--- src/rtl/stopwatch_ascii_frame_receiver_pkg.sv ---
// stopwatch_ascii_frame_receiver_pkg: ASCII constants, parser states and error codes
package stopwatch_ascii_frame_receiver_pkg;
    localparam logic [7:0] CHAR_0   = 8'h30;
    localparam logic [7:0] CHAR_9   = 8'h39;
    localparam logic [7:0] CHAR_CR  = 8'h0D;
    localparam logic [7:0] CHAR_LF  = 8'h0A;
    localparam logic [7:0] CHAR_SEP = 8'h2E;
    localparam logic [1:0] ERR_NONE    = 2'b00;
    localparam logic [1:0] ERR_CHAR    = 2'b01;
    localparam logic [1:0] ERR_TIMEOUT = 2'b10;
    typedef enum logic [2:0] {
        IDLE, GOT_D3, GOT_D2, GOT_SEP, GOT_D1, GOT_D0, GOT_CR, HUNT
    } state_t;
    function automatic logic is_digit(input logic [7:0] b);
        return (b >= CHAR_0) && (b <= CHAR_9);
    endfunction
endpackage

--- src/rtl/stopwatch_ascii_frame_receiver_if.sv ---
// stopwatch_ascii_frame_receiver_if: first-word-fall-through RX FIFO read port
interface stopwatch_ascii_frame_receiver_if;
    logic       rx_empty;
    logic [7:0] rd_data;
    logic       rd_uart;
    modport master(output rx_empty, rd_data, input rd_uart);
    modport slave(input rx_empty, rd_data, output rd_uart);
endinterface

--- src/rtl/stopwatch_ascii_frame_receiver_frame_timeout_counter.sv ---
// stopwatch_ascii_frame_receiver_frame_timeout_counter: counts idle cycles inside a frame, flags expiry
module stopwatch_ascii_frame_receiver_frame_timeout_counter #(
    parameter int TIMEOUT_CYCLES = 10_000_000
) (
    input  logic i_clk,
    input  logic i_reset,
    input  logic clear,
    input  logic enable,
    output logic expire
);
    localparam int W = $clog2(TIMEOUT_CYCLES + 1);
    logic [W-1:0] cnt;
    // expiry fires during the idle cycle that would bring the count to TIMEOUT_CYCLES
    assign expire = enable & ~clear & (cnt == W'(TIMEOUT_CYCLES - 1));
    // idle-cycle counter; restarts on any consumed byte, outside a frame, or after expiry
    always_ff @(posedge i_clk) begin
        if (i_reset || clear || expire)
            cnt <= '0;
        else if (enable)
            cnt <= cnt + W'(1);
    end
endmodule

--- src/rtl/stopwatch_ascii_frame_receiver.sv ---
// stopwatch_ascii_frame_receiver: parses "D3D2.D1D0\r\n" frames from the RX FIFO into BCD digits
module stopwatch_ascii_frame_receiver
    import stopwatch_ascii_frame_receiver_pkg::*;
#(
    parameter int         TIMEOUT_CYCLES = 10_000_000,
    parameter logic [7:0] SEP_CHAR       = CHAR_SEP
) (
    input  logic                               i_clk,
    input  logic                               i_reset,
    stopwatch_ascii_frame_receiver_if.slave    rx,
    output logic [3:0]                         o_d3,
    output logic [3:0]                         o_d2,
    output logic [3:0]                         o_d1,
    output logic [3:0]                         o_d0,
    output logic                               o_frame_tick,
    output logic                               o_err_tick,
    output logic [1:0]                         o_err_code,
    output logic                               o_busy
);
    state_t      state, state_n;
    logic [15:0] stage, stage_n, dig, dig_n;
    logic [1:0]  code, code_n;
    logic        frame_n, err_n, reject, pop, expire, dv, cr, lf;
    logic [7:0]  b;

    assign pop         = ~rx.rx_empty & ~i_reset;
    assign rx.rd_uart  = pop;
    assign b           = rx.rd_data;
    assign dv          = is_digit(b);
    assign cr          = b == CHAR_CR;
    assign lf          = b == CHAR_LF;
    assign o_busy      = (state != IDLE) && (state != HUNT);
    assign {o_d3, o_d2, o_d1, o_d0} = dig;
    assign o_err_code  = code;

    stopwatch_ascii_frame_receiver_frame_timeout_counter #(
        .TIMEOUT_CYCLES(TIMEOUT_CYCLES)
    ) u_timeout (
        .i_clk  (i_clk),
        .i_reset(i_reset),
        .clear  (pop | ~o_busy),
        .enable (rx.rx_empty),
        .expire (expire)
    );

    // next-state, staging and pulse decode for one consumed byte or a timeout
    always_comb begin
        state_n = state;
        stage_n = stage;
        dig_n   = dig;
        code_n  = code;
        frame_n = 1'b0;
        err_n   = 1'b0;
        reject  = 1'b0;
        if (expire) begin
            state_n = IDLE;
            stage_n = '0;
            err_n   = 1'b1;
            code_n  = ERR_TIMEOUT;
        end else if (pop) begin
            case (state)
                IDLE: begin
                    if (dv) begin
                        stage_n[15:12] = b[3:0];
                        state_n = GOT_D3;
                    end else if (!(cr || lf)) reject = 1'b1;
                end
                GOT_D3: begin
                    if (dv) begin
                        stage_n[11:8] = b[3:0];
                        state_n = GOT_D2;
                    end else reject = 1'b1;
                end
                GOT_D2: begin
                    if (b == SEP_CHAR) state_n = GOT_SEP;
                    else reject = 1'b1;
                end
                GOT_SEP: begin
                    if (dv) begin
                        stage_n[7:4] = b[3:0];
                        state_n = GOT_D1;
                    end else reject = 1'b1;
                end
                GOT_D1: begin
                    if (dv) begin
                        stage_n[3:0] = b[3:0];
                        state_n = GOT_D0;
                    end else reject = 1'b1;
                end
                GOT_D0: begin
                    if (cr) state_n = GOT_CR;
                    else reject = 1'b1;
                end
                GOT_CR: begin
                    if (lf) begin
                        dig_n   = stage;
                        frame_n = 1'b1;
                        state_n = IDLE;
                    end else reject = 1'b1;
                end
                HUNT: begin
                    if (lf) state_n = IDLE;
                end
                default: state_n = IDLE;
            endcase
            if (reject) begin
                state_n = lf ? IDLE : HUNT;
                err_n   = 1'b1;
                code_n  = ERR_CHAR;
            end
        end
    end

    // state, staging, committed digits and registered pulses
    always_ff @(posedge i_clk) begin
        if (i_reset) begin
            state        <= IDLE;
            stage        <= '0;
            dig          <= '0;
            code         <= ERR_NONE;
            o_frame_tick <= 1'b0;
            o_err_tick   <= 1'b0;
        end else begin
            state        <= state_n;
            stage        <= stage_n;
            dig          <= dig_n;
            code         <= code_n;
            o_frame_tick <= frame_n;
            o_err_tick   <= err_n;
        end
    end
endmodule
--- src/flat_wrapper.sv ---
// flat-port wrapper written by rule: the top's interface ports become plain ports
module stopwatch_ascii_frame_receiver_flat import stopwatch_ascii_frame_receiver_pkg::*;
#(
    parameter int         TIMEOUT_CYCLES = 10_000_000,
    parameter logic [7:0] SEP_CHAR       = CHAR_SEP
)
  (i_clk, i_reset, o_d3, o_d2, o_d1, o_d0, o_frame_tick, o_err_tick, o_err_code, o_busy, rx_rx_empty, rx_rd_data, rx_rd_uart);
  stopwatch_ascii_frame_receiver_if rx_i ();
  input  logic i_clk;
  input  logic i_reset;
  output logic [3:0] o_d3;
  output logic [3:0] o_d2;
  output logic [3:0] o_d1;
  output logic [3:0] o_d0;
  output logic o_frame_tick;
  output logic o_err_tick;
  output logic [1:0] o_err_code;
  output logic o_busy;
  input wire logic [$bits(rx_i.rx_empty)-1:0] rx_rx_empty;
  input wire logic [$bits(rx_i.rd_data)-1:0] rx_rd_data;
  output wire logic [$bits(rx_i.rd_uart)-1:0] rx_rd_uart;
  assign rx_i.rx_empty = rx_rx_empty;
  assign rx_i.rd_data = rx_rd_data;
  assign rx_rd_uart = rx_i.rd_uart;
  stopwatch_ascii_frame_receiver #(.TIMEOUT_CYCLES(TIMEOUT_CYCLES), .SEP_CHAR(SEP_CHAR)) u_core (.i_clk(i_clk), .i_reset(i_reset), .rx(rx_i), .o_d3(o_d3), .o_d2(o_d2), .o_d1(o_d1), .o_d0(o_d0), .o_frame_tick(o_frame_tick), .o_err_tick(o_err_tick), .o_err_code(o_err_code), .o_busy(o_busy));
endmodule
--- config.mk ---
export PLATFORM = ihp-sg13g2
export DESIGN_NAME = stopwatch_ascii_frame_receiver_flat
export DESIGN_NICKNAME = d
export VERILOG_FILES = /design/src/rtl/stopwatch_ascii_frame_receiver_pkg.sv /design/src/rtl/stopwatch_ascii_frame_receiver_if.sv /design/src/rtl/stopwatch_ascii_frame_receiver_frame_timeout_counter.sv /design/src/rtl/stopwatch_ascii_frame_receiver.sv /design/src/flat_wrapper.sv
export SDC_FILE = /design/constraint.sdc
export NUM_CORES = 1
export LEC_CHECK = 0
export BUFFER_PORTS_ARGS = -buffer_cell sg13g2_buf_2
export CAP_MARGIN = 15
export CORE_AREA = 20 20 160 163
export CTS_BUF_LIST = sg13g2_buf_16
export CTS_CLUSTER_SIZE = 8
export DETAILED_ROUTE_END_ITERATION = 10
export DIE_AREA = 0 0 180 183
export SLEW_MARGIN = 10
export SYNTH_ARGS = -nofsm -noshare
export SYNTH_HDL_FRONTEND = slang
export SYNTH_SLANG_ARGS = --single-unit
--- constraint.sdc ---
create_clock -name i_clk -period 1.9 [get_ports i_clk]
set_input_delay 0.19 -clock i_clk [delete_from_list [all_inputs] [get_ports i_clk]]
set_output_delay 0.19 -clock i_clk [all_outputs]
set_load 0.02 [all_outputs]
==> results of run 1 <==
[worst paths after layout]
check                              to  slack [ns]
max          u_core.u_timeout.cnt[15]        0.45
min                     u_core.dig[6]        0.16
max reg2reg  u_core.u_timeout.cnt[15]        0.45
min reg2reg             u_core.dig[4]        0.29
[cell usage after synthesis, types with 5 or more instances]
library cell,n
a21oi_1,37
buf_4,5
nor4_2,5
and2_1,7
buf_2,5
o21ai_1,12
nand2_1,65
dfrbpq_1,63
nand4_1,11
nand2b_1,18
nor2_1,34
xnor2_1,8
xor2_1,15
inv_1,8
nand3_1,8
[registers in the layout, indices dropped and copies added, names as in the netlist]
name and flops:
u_core.dig 16, u_core.o_err_code 2, u_core.o_err_tick 1, u_core.o_frame_tick 1
u_core.stage 16, u_core.state 3, u_core.u_timeout.cnt 24
[layer usage]
layer   global-route usage [%]  share of wire [%]  vias up
Metal1                       -                  -     1381
Metal2                    10.7                 57     1066
Metal3                    6.42                 42       33
Metal4                       0                1.2        0
Metal5                       0                  0        -
[through the flow]
step / setup slack (ns) / hold WS, ns / total power, mW / instances
floorplan: 0.660 / 0.274 / 1.95 / 407
global placement: 0.372 / 0.282 / 1.99 / 440
detailed placement: 0.348 / 0.288 / 1.99 / 440
CTS: 0.441 / 0.147 / 3.75 / 458
global route: 0.292 / 0.162 / 3.82 / 458
finish: 0.445 / 0.156 / 3.72 / 458
[area by class of cell]
type                            instances  area, um2  share of cell area, %
Clock inverter                          1       5.44                 0.0752
Multi-Input combinational cell        257       2460                   34.0
Tie cell                               63        457                   6.32
Inverter                                9       50.8                  0.702
Clock buffer                           17        771                   10.7
Timing Repair Buffer                   48        406                   5.62
Sequential cell                        63       3090                   42.6
[power by group]
| group | internal [mW] | switching (mW) |
|---|---|---|
| registers | 1.82 | 0.00793 |
| logic | 0.0481 | 0.106 |
| clock network | 1.29 | 0.450 |
| total | 3.15 | 0.564 |
[logic make-up after synthesis]
kind of cell           after synthesis
other                                1
XOR/XNOR                            23
buffers and inverters               24
multiplexers                         1
flip-flops                          63
AO/OA/AOI/OAI                       56
AND/OR/NAND/NOR                    177
==> results.sh, run 1 <==
export IMPL_powerDensity_mw_per_mm2=514
export IMPL_rsz0062_at_grt="false"
export IMPL_antenna_found_initial=0
export IMPL_cts_resized=0
export IMPL_design_die_area_mm2=0.0329
export IMPL_slew_viol_final=0
export IMPL_drc_errors=0
export IMPL_post_cts_setup_buffers=0
export IMPL_cts_tree="done"
export IMPL_cp_common_cell="nand3_1"
export IMPL_metal2Wirelength_mm=5.53
export IMPL_gr_total_overflow=0
export IMPL_routed_via_count=2480
export IMPL_vdd_ir_drop_max_mv=15.4
export IMPL_outcome="finished, violations left"
export IMPL_grt_usage_pct=4.14
export IMPL_synth_distinct_cells=35
export IMPL_hold_depth=2
export IMPL_clk_pin_slew_ns=0.02
export IMPL_ioPinCount=33
export IMPL_firstDrtPassIters=4
export IMPL_tns_ns=0
export IMPL_p_leak_nw=803
export IMPL_synth_comb_area_leader="simple AND/OR/NAND/NOR gates"
export IMPL_crit_fanout=8
export IMPL_tightest_slew_ns=0.367
export IMPL_drv_cap=0
export IMPL_tap_cells=0
export IMPL_dp_hpwl_mm=7.51
export IMPL_syn_to_final_growth_pct=25.3
export IMPL_dpl_cell_area_mm2=0.00646
export IMPL_ctsHoldBuffers=0
export IMPL_layout_common_cells="nand2_1 (65), dfrbpq_1 (63), tiehi (63)"
export IMPL_worstPathArrival_ns=1.53
export IMPL_nFillCells=1242
export IMPL_slew_headroom_pct=85.4
export IMPL_die_y_um=183
export IMPL_worst_path_max_delay_cell="dfrbpq_1"
export IMPL_fin_util_pct=37.0
export IMPL_critPathMaxStageDelay_ns=0.25
export IMPL_synth_compound_area_share_pct=9.30
export IMPL_violations="max-fanout violations"
export IMPL_rows=37
export IMPL_fin_skew_ns=0.0124
export IMPL_crit_chain="nor4_1 > and4_1 > nand3_1 > nand3_1 > buf_1 > nor3_1"
export IMPL_grt_max_degree=17
export IMPL_fp_dieW_um=180
export IMPL_synth_top_cell_area_share_pct=53.4
export IMPL_synthCells=345
export IMPL_clockBufferDepth=2
export IMPL_synth_xor_area_share_pct=5.78
export IMPL_clock_root_buffer="buf_16"
export IMPL_grt_first_pass_wirelength_mm=15.6
export IMPL_crit_path_start="u_core.u_timeout.cnt[11]"
export IMPL_worstSetupPathType="register to register"
export IMPL_fin_area_mm2=0.00724
export IMPL_final_net_count=470
export IMPL_ys_seq_elements=63
export IMPL_min_delay_path_class="input port to register"
export IMPL_fin_crit_ns=1.45
export IMPL_cts_buffers=17
export IMPL_hold_viol_final=0
export IMPL_fmax_mhz=687
export IMPL_worst_setup_path_end_kind="register"
export IMPL_synth_area_leader_cell="dfrbpq_1"
export IMPL_wl_per_cell_um=21.1
export IMPL_yosys_top_cells_area="dfrbpq_1 (53%), nand2_1 (8.2%), a21oi_1 (5.8%)"
export IMPL_cp_start_kind="register"
export IMPL_ys_warn_count=1
export IMPL_syn_area_per_cell_um2=16.7
export IMPL_drv_fanout=1
export IMPL_mostFrequentLayoutCell="nand2_1"
export IMPL_ys_dominant_reg_cell="dfrbpq_1"
export IMPL_period_share_pct=76.6
export IMPL_cp_depth=6
export IMPL_synth_simple_gate_area_share_pct=27.2
export IMPL_clock_latency_ns=0.21
export IMPL_diodes=0
export IMPL_postRouteAntennaNets=0
export IMPL_layout_drive_gt1_share_pct=13.8
export IMPL_setup_viol=0
export IMPL_ys_seq_area_share_pct=53.4
export IMPL_cp_required_ns=1.98
export IMPL_initial_core_util_pct=29.6
export IMPL_reg2reg_from="u_core.u_timeout.cnt[11]"
export IMPL_core_area_mm2=0.0195
export IMPL_r2r_cells=6
export IMPL_muxShareOfSynthArea_pct=0.314
export IMPL_synth_area_mm2=0.00578
export IMPL_worstHoldStart="i_reset"
export IMPL_viasPerCell=5.41
export IMPL_wl_metal3_mm=4.02
export IMPL_cts_sinks=63
export IMPL_grt_pass1_vias=2589
export IMPL_gp_congestion=0.506
export IMPL_io_buffers=32
export IMPL_htreeDepth=4
export IMPL_drt_initial_drc_count=134
export IMPL_metal4_length_um=119
export IMPL_cp_num_buf_inv=1
export IMPL_critPathTopFamily="simple AND/OR/NAND/NOR gates"
export IMPL_wl_mm=9.67
(Power assumes the default switching activity.)
==> run 2: changes to the inputs <==
- ABC_AREA: not set -> 1
- clock period: 1.9 -> 1.3 ns (I/O delays scaled with it)
==> results.sh, run 2 <==
export IMPL_outcome="finished, violations left"
export IMPL_violations="max-fanout violations, negative setup slack"
export IMPL_synthTopCellsByCount="nor2_1 (70), dfrbpq_1 (63), inv_1 (46)"
export IMPL_worst_path_max_delay_cell="dfrbpq_2"
export IMPL_slew_viol_final=0
export IMPL_wl_metal3_mm=4.43
export IMPL_pre_cts_ws_ns=0.00757
export IMPL_syn_area_per_cell_um2=15.4
export IMPL_p_leak_nw=783
export IMPL_fin_skew_ns=0.0180
export IMPL_cp_start_kind="register"
export IMPL_metal2Wirelength_mm=5.40
export IMPL_grt_first_pass_wirelength_mm=15.8
export IMPL_synth_area_mm2=0.00579
export IMPL_fin_area_mm2=0.00764
export IMPL_dpl_cell_area_mm2=0.00670
export IMPL_antenna_found_initial=0
export IMPL_multi_input_area_mm2=0.00237
export IMPL_cts_tree="done"
export IMPL_synth_distinct_cells=24
export IMPL_wl_mm=9.97
export IMPL_holdWs_ns=0.169
export IMPL_htreeDepth=4
export IMPL_ys_warn_count=1
export IMPL_critPathMaxStageDelay_ns=0.19
export IMPL_largest_register_ffs=24
export IMPL_crit_fanout=3
export IMPL_reg_top3="u_core.u_timeout.cnt x24, u_core.dig x16, u_core.stage x16"
export IMPL_ioPinCount=33
export IMPL_layout_common_cells="nor2_1 (68), tiehi (63), dfrbpq_1 (56)"
export IMPL_cts_sinks=63
export IMPL_clock_root_buffer="buf_16"
export IMPL_slew_headroom_pct=87.3
export IMPL_design_die_area_mm2=0.0329
export IMPL_ctsHoldBuffers=0
export IMPL_fin_util_pct=39.1
export IMPL_largest_register="u_core.u_timeout.cnt"
export IMPL_gr_total_overflow=0
export IMPL_grt_pass1_vias=2687
export IMPL_rows=37
export IMPL_cts_buffers=17
export IMPL_diodes=0
export IMPL_fin_crit_ns=1.38
export IMPL_synthCells=376
export IMPL_wl_per_cell_um=19.0
export IMPL_yosys_top_cells_area="dfrbpq_1 (53%), nor2_1 (8.8%), nor3_2 (6.5%)"
export IMPL_final_seq_area_mm2=0.00310
export IMPL_grt_usage_pct=4.10
export IMPL_period_share_pct=106
export IMPL_mostFrequentLayoutCell="nor2_1"
export IMPL_firstDrtPassIters=4
export IMPL_worstPathArrival_ns=1.46
export IMPL_tap_cells=0
export IMPL_drv_fanout=1
export IMPL_crit_chain="nand3_1 > nor3_2 > nand3_1 > nor2b_2 > nand2_2 > nor2_2 > nand2_2 > buf_1 > nor2_2 > nor2_1 > nor3_2"
export IMPL_worstSetupPathType="register to register"
export IMPL_worst_setup_path_end_kind="register"
export IMPL_synth_top_cell_area_share_pct=53.3
export IMPL_postRouteAntennaNets=0
export IMPL_viasPerCell=5.11
export IMPL_clock_latency_ns=0.22
export IMPL_metal4_length_um=132
export IMPL_die_y_um=183
export IMPL_final_net_count=536
export IMPL_clk_pin_slew_ns=0.02
export IMPL_core_area_mm2=0.0195
export IMPL_syn_to_final_growth_pct=31.9
export IMPL_grt_max_degree=17
export IMPL_vdd_ir_drop_max_mv=6.03
export IMPL_tightest_slew_ns=0.318
export IMPL_ys_seq_elements=63
export IMPL_fmax_mhz=725
export IMPL_dp_hpwl_mm=7.47
export IMPL_clockBufferDepth=2
export IMPL_synth_area_leader_cell="dfrbpq_1"
export IMPL_layout_drive_gt1_share_pct=21.8
export IMPL_initial_core_util_pct=29.7
export IMPL_drt_initial_drc_count=63
export IMPL_rsz0062_at_grt="true"
export IMPL_routed_via_count=2679
export IMPL_setup_viol=4
export IMPL_io_buffers=32
export IMPL_hold_viol_final=0
export IMPL_powerDensity_mw_per_mm2=805
export IMPL_min_delay_path_class="input port to register"
export IMPL_setup_slack_ns=-0.0792
export IMPL_nFillCells=1233
export IMPL_gp_congestion=0.506
export IMPL_cp_required_ns=1.38
export IMPL_fp_dieW_um=180
export IMPL_synthMostInstantiatedCell="nor2_1"
export IMPL_drc_errors=0
export IMPL_ys_dominant_reg_cell="dfrbpq_1"
export IMPL_ys_seq_area_share_pct=53.3
export IMPL_drv_cap=0
==> run 2: final timing paths <==
| check | slack (ns) | endpoint | from | cells past startpoint |
|---|---|---|---|---|
| worst min-delay path | 0.17 | u_core.u_timeout.cnt[0] | rx_rx_empty | 4 |
| worst max-delay path | -0.08 | u_core.u_timeout.cnt[21] | u_core.u_timeout.cnt[2] | 11 |
| worst min register to register | 0.28 | u_core.dig[2] | u_core.stage[2] | 2 |
| worst max register to register | -0.08 | u_core.u_timeout.cnt[21] | u_core.u_timeout.cnt[2] | 11 |
==> run 2: cells by family (layout without fill, tap and decap cells) <==
kind of cell | after synthesis | in the layout | share of synthesized area [%]
flip-flops | 63 | 63 | 53.3
buffers and inverters | 59 | 145 | 6.36
AO/OA/AOI/OAI | 59 | 59 | 9.33
AND/OR/NAND/NOR | 194 | 194 | 30.9
other | 1 | 63 | 0.125
==> run 2: per-layer routing <==
layer / global-route usage [%] / part of all wire [%] / up-vias
Metal1: - / - / 1490
Metal2: 9.91 / 54 / 1161
Metal3: 6.84 / 44 / 28
Metal4: 0 / 1.3 / 0
Metal5: 0 / 0 / -
==> run 2: per-stage QoR <==
stage               setup TNS [ns]  power, mW  std cells
CTS                              0       6.10        511
global placement                 0       3.48        493
floorplan                        0       3.31        438
finish                      -0.239       6.15        524
detailed placement               0       3.51        493
global route                 -1.02       6.37        524
==> run 2: what timing repair did <==
action | 4_1_cts | 5_1_grt
setup endpoints to repair | 0 | 37
resized for setup | 0 | 18
setup buffers | 0 | 14
endpoints found under the hold margin | 0 | 0
==> run 2: where the power goes <==
part | internal [mW] | total, mW | switching (mW)
sequential | 2.73 | 2.77 | 0.0393
clock | 1.88 | 2.56 | 0.680
combinational | 0.318 | 0.819 | 0.501
==> run 2: cell type report <==
cell class / instances / share of cell area (%)
clock buffer: 17 / 10.1
inverter: 48 / 3.49
multi-input combinational: 253 / 31.0
clock inverter: 1 / 0.0712
timing repair buffer: 79 / 8.83
sequential: 63 / 40.6
tie: 63 / 5.98
==> run 2: critical path: cells and delay by family, from the launching register on <==
| family | cells | cell delay [ns] |
|---|---|---|
| simple gates | 10 | 0.96 |
| buf+inv | 1 | 0.09 |
| flops | 1 | 0.19 |
==> run 3: changes to the inputs <==
- CORE_AREA: 20 20 160 163 -> 20 20 158 161
- DIE_AREA: 0 0 180 183 -> 0 0 178 181
- MAX_ROUTING_LAYER: not set -> Metal4
- SYNTH_HIERARCHICAL: not set -> 1
==> results.sh, run 3 <==
export IMPL_synth_top_cell_area_share_pct=55.1
export IMPL_tap_cells=0
export IMPL_crit_fanout=6
export IMPL_slew_headroom_pct=92.8
export IMPL_pre_cts_ws_ns=-0.0672
export IMPL_synth_distinct_cells=25
export IMPL_postRouteAntennaNets=0
export IMPL_grt_usage_pct=5.88
export IMPL_holdWs_ns=0.130
export IMPL_routed_via_count=2681
export IMPL_core_area_mm2=0.0187
export IMPL_tightest_slew_ns=0.180
export IMPL_rows=36
export IMPL_mostFrequentLayoutCell="inv_1"
export IMPL_slew_viol_final=0
export IMPL_ctsHoldBuffers=0
export IMPL_metal2Wirelength_mm=5.24
export IMPL_vdd_ir_drop_max_mv=9.93
export IMPL_ys_seq_area_share_pct=55.1
export IMPL_rsz0062_at_grt="true"
export IMPL_initial_core_util_pct=29.9
export IMPL_clockBufferDepth=2
export IMPL_wl_metal3_mm=4.38
export IMPL_firstDrtPassIters=5
export IMPL_fmax_mhz=817
export IMPL_powerDensity_mw_per_mm2=818
export IMPL_drv_fanout=1
export IMPL_worstSetupPathType="register to register"
export IMPL_cts_sinks=63
export IMPL_setup_slack_ns=0.0761
export IMPL_crit_path_start="u_core/state[0]"
export IMPL_grt_pass1_vias=2800
export IMPL_wl_per_cell_um=18.1
export IMPL_drc_errors=0
export IMPL_instances_no_fill=539
export IMPL_fin_util_pct=41.7
export IMPL_worstHoldStart="rx_rd_data[0]"
export IMPL_wl_mm=9.76
export IMPL_worstPathArrival_ns=1.31
export IMPL_layout_drive_gt1_share_pct=23.9
export IMPL_setup_viol=0
export IMPL_gr_total_overflow=0
export IMPL_outcome="finished, violations left"
export IMPL_drt_initial_drc_count=88
export IMPL_period_share_pct=94.1
export IMPL_cp_start_kind="register"
export IMPL_nFillCells=1155
export IMPL_ioPinCount=33
export IMPL_clk_pin_slew_ns=0.02
export IMPL_largest_register_ffs=24
export IMPL_fin_skew_ns=0.00795
export IMPL_min_delay_path_class="input port to register"
export IMPL_antenna_found_initial=0
export IMPL_final_net_count=537
export IMPL_synth_area_mm2=0.00560
export IMPL_clock_latency_ns=0.21
export IMPL_syn_area_per_cell_um2=15.4
export IMPL_worst_setup_path_end_kind="register"
export IMPL_layout_common_cells="inv_1 (66), tiehi (63), dfrbpq_1 (57)"
export IMPL_htreeDepth=4
export IMPL_synthMostInstantiatedCell="dfrbpq_1"
export IMPL_fp_dieW_um=178
export IMPL_synth_area_leader_cell="dfrbpq_1"
export IMPL_gp_congestion=0.585
export IMPL_synthCells=364
export IMPL_drv_cap=0
export IMPL_violations="max-fanout violations"
export IMPL_hold_viol_final=0
export IMPL_design_die_area_mm2=0.0322
export IMPL_synthTopCellsByCount="dfrbpq_1 (63), inv_1 (54), a21oi_1 (42)"
export IMPL_ys_warn_count=5
export IMPL_syn_to_final_growth_pct=39.3
export IMPL_cts_buffers=17
export IMPL_grt_first_pass_wirelength_mm=15.7
export IMPL_diodes=0
export IMPL_grt_max_degree=17
export IMPL_place_inst=494
export IMPL_reg2reg_from="u_core/state[0]"
export IMPL_fin_crit_ns=1.22
export IMPL_metal4_length_um=135
export IMPL_largest_register="u_core/u_timeout/cnt"
export IMPL_ys_dominant_reg_cell="dfrbpq_1"
export IMPL_dp_hpwl_mm=7.45
export IMPL_p_leak_nw=729
export IMPL_cp_required_ns=1.39
export IMPL_yosys_top_cells_area="dfrbpq_1 (55%), a21oi_1 (6.8%), o21ai_1 (6.2%)"
export IMPL_viasPerCell=4.97
export IMPL_die_y_um=181
export IMPL_clock_root_buffer="buf_16"
export IMPL_cts_tree="done"
export IMPL_ys_seq_elements=63
export IMPL_io_buffers=32
export IMPL_reg_top3="u_core/u_timeout/cnt x24, u_core/dig x16, u_core/stage x16"
==> run 3: logic make-up after synthesis <==
group / count (synthesis) / synth area share, %
other cells: 2 / 0.259
flops: 63 / 55.1
simple gates: 154 / 24.8
compound gates: 80 / 12.9
buf+inv: 65 / 6.93
==> run 3: power breakdown <==
| group | total, mW | switching [mW] | internal, mW |
|---|---|---|---|
| logic | 0.972 | 0.529 | 0.443 |
| clock network | 2.65 | 0.737 | 1.92 |
| registers | 2.76 | 0.0358 | 2.73 |
| total | 6.39 | 1.30 | 5.09 |
==> run 3: layout make-up <==
| type | count | area, um2 | share of cell area [%] |
|---|---|---|---|
| clock inverters | 15 | 81.6 | 1.05 |
| repair buffers | 88 | 851 | 10.9 |
| tie cells | 63 | 457 | 5.86 |
| flip-flops and latches | 63 | 3100 | 39.7 |
| inverters | 59 | 343 | 4.39 |
| multi-input cells | 234 | 2210 | 28.3 |
| clock buffers | 17 | 771 | 9.87 |
==> run 3: worst paths after layout <==
kind | cells after the start | endpoint | slack [ns]
worst max register to register | 13 | u_core/dig[12] | 0.08
worst min-delay path | 3 | u_core/stage[12] | 0.13
worst max-delay path | 13 | u_core/dig[12] | 0.08
worst min register to register | 2 | u_core/dig[13] | 0.28
==> run 3: metal layers <==
layer	up-vias	GRT usage [%]	share of wire, %
Metal5	-	-	0
Metal4	0	0	1.4
Metal3	45	7.30	45
Metal2	1129	9.97	54
Metal1	1507	-	-
==> run 3: critical path, cell delays in order (launching register included) <==
cell and delay (ns):
dfrbpq_2 0.21, nor3_2 0.06, a21oi_2 0.07, nand2_2 0.06, nor3_2 0.07, nand3_1 0.08, nand2b_1 0.11, inv_2 0.05
nor3_2 0.04, nand2_2 0.05, buf_8 0.08, buf_4 0.10, o21ai_1 0.06, a21oi_1 0.06
==> run 3: through the flow <==
stage / power (mW) / cell area (um2) / setup TNS [ns]
floorplan: 3.31 / 6070 / 0
global placement: 3.59 / 6690 / 0
detailed placement: 3.61 / 6690 / -0.420
CTS: 6.30 / 7580 / -0.00664
global route: 6.62 / 7810 / -0.159
finish: 6.39 / 7810 / 0
==> run 3: what timing repair did <==
| item | in CTS | in global routing |
|---|---|---|
| pin swaps | 0 | 11 |
| setup endpoints to repair | 13 | 53 |
| setup buffers | 1 | 12 |
| gates resized for setup | 3 | 29 |
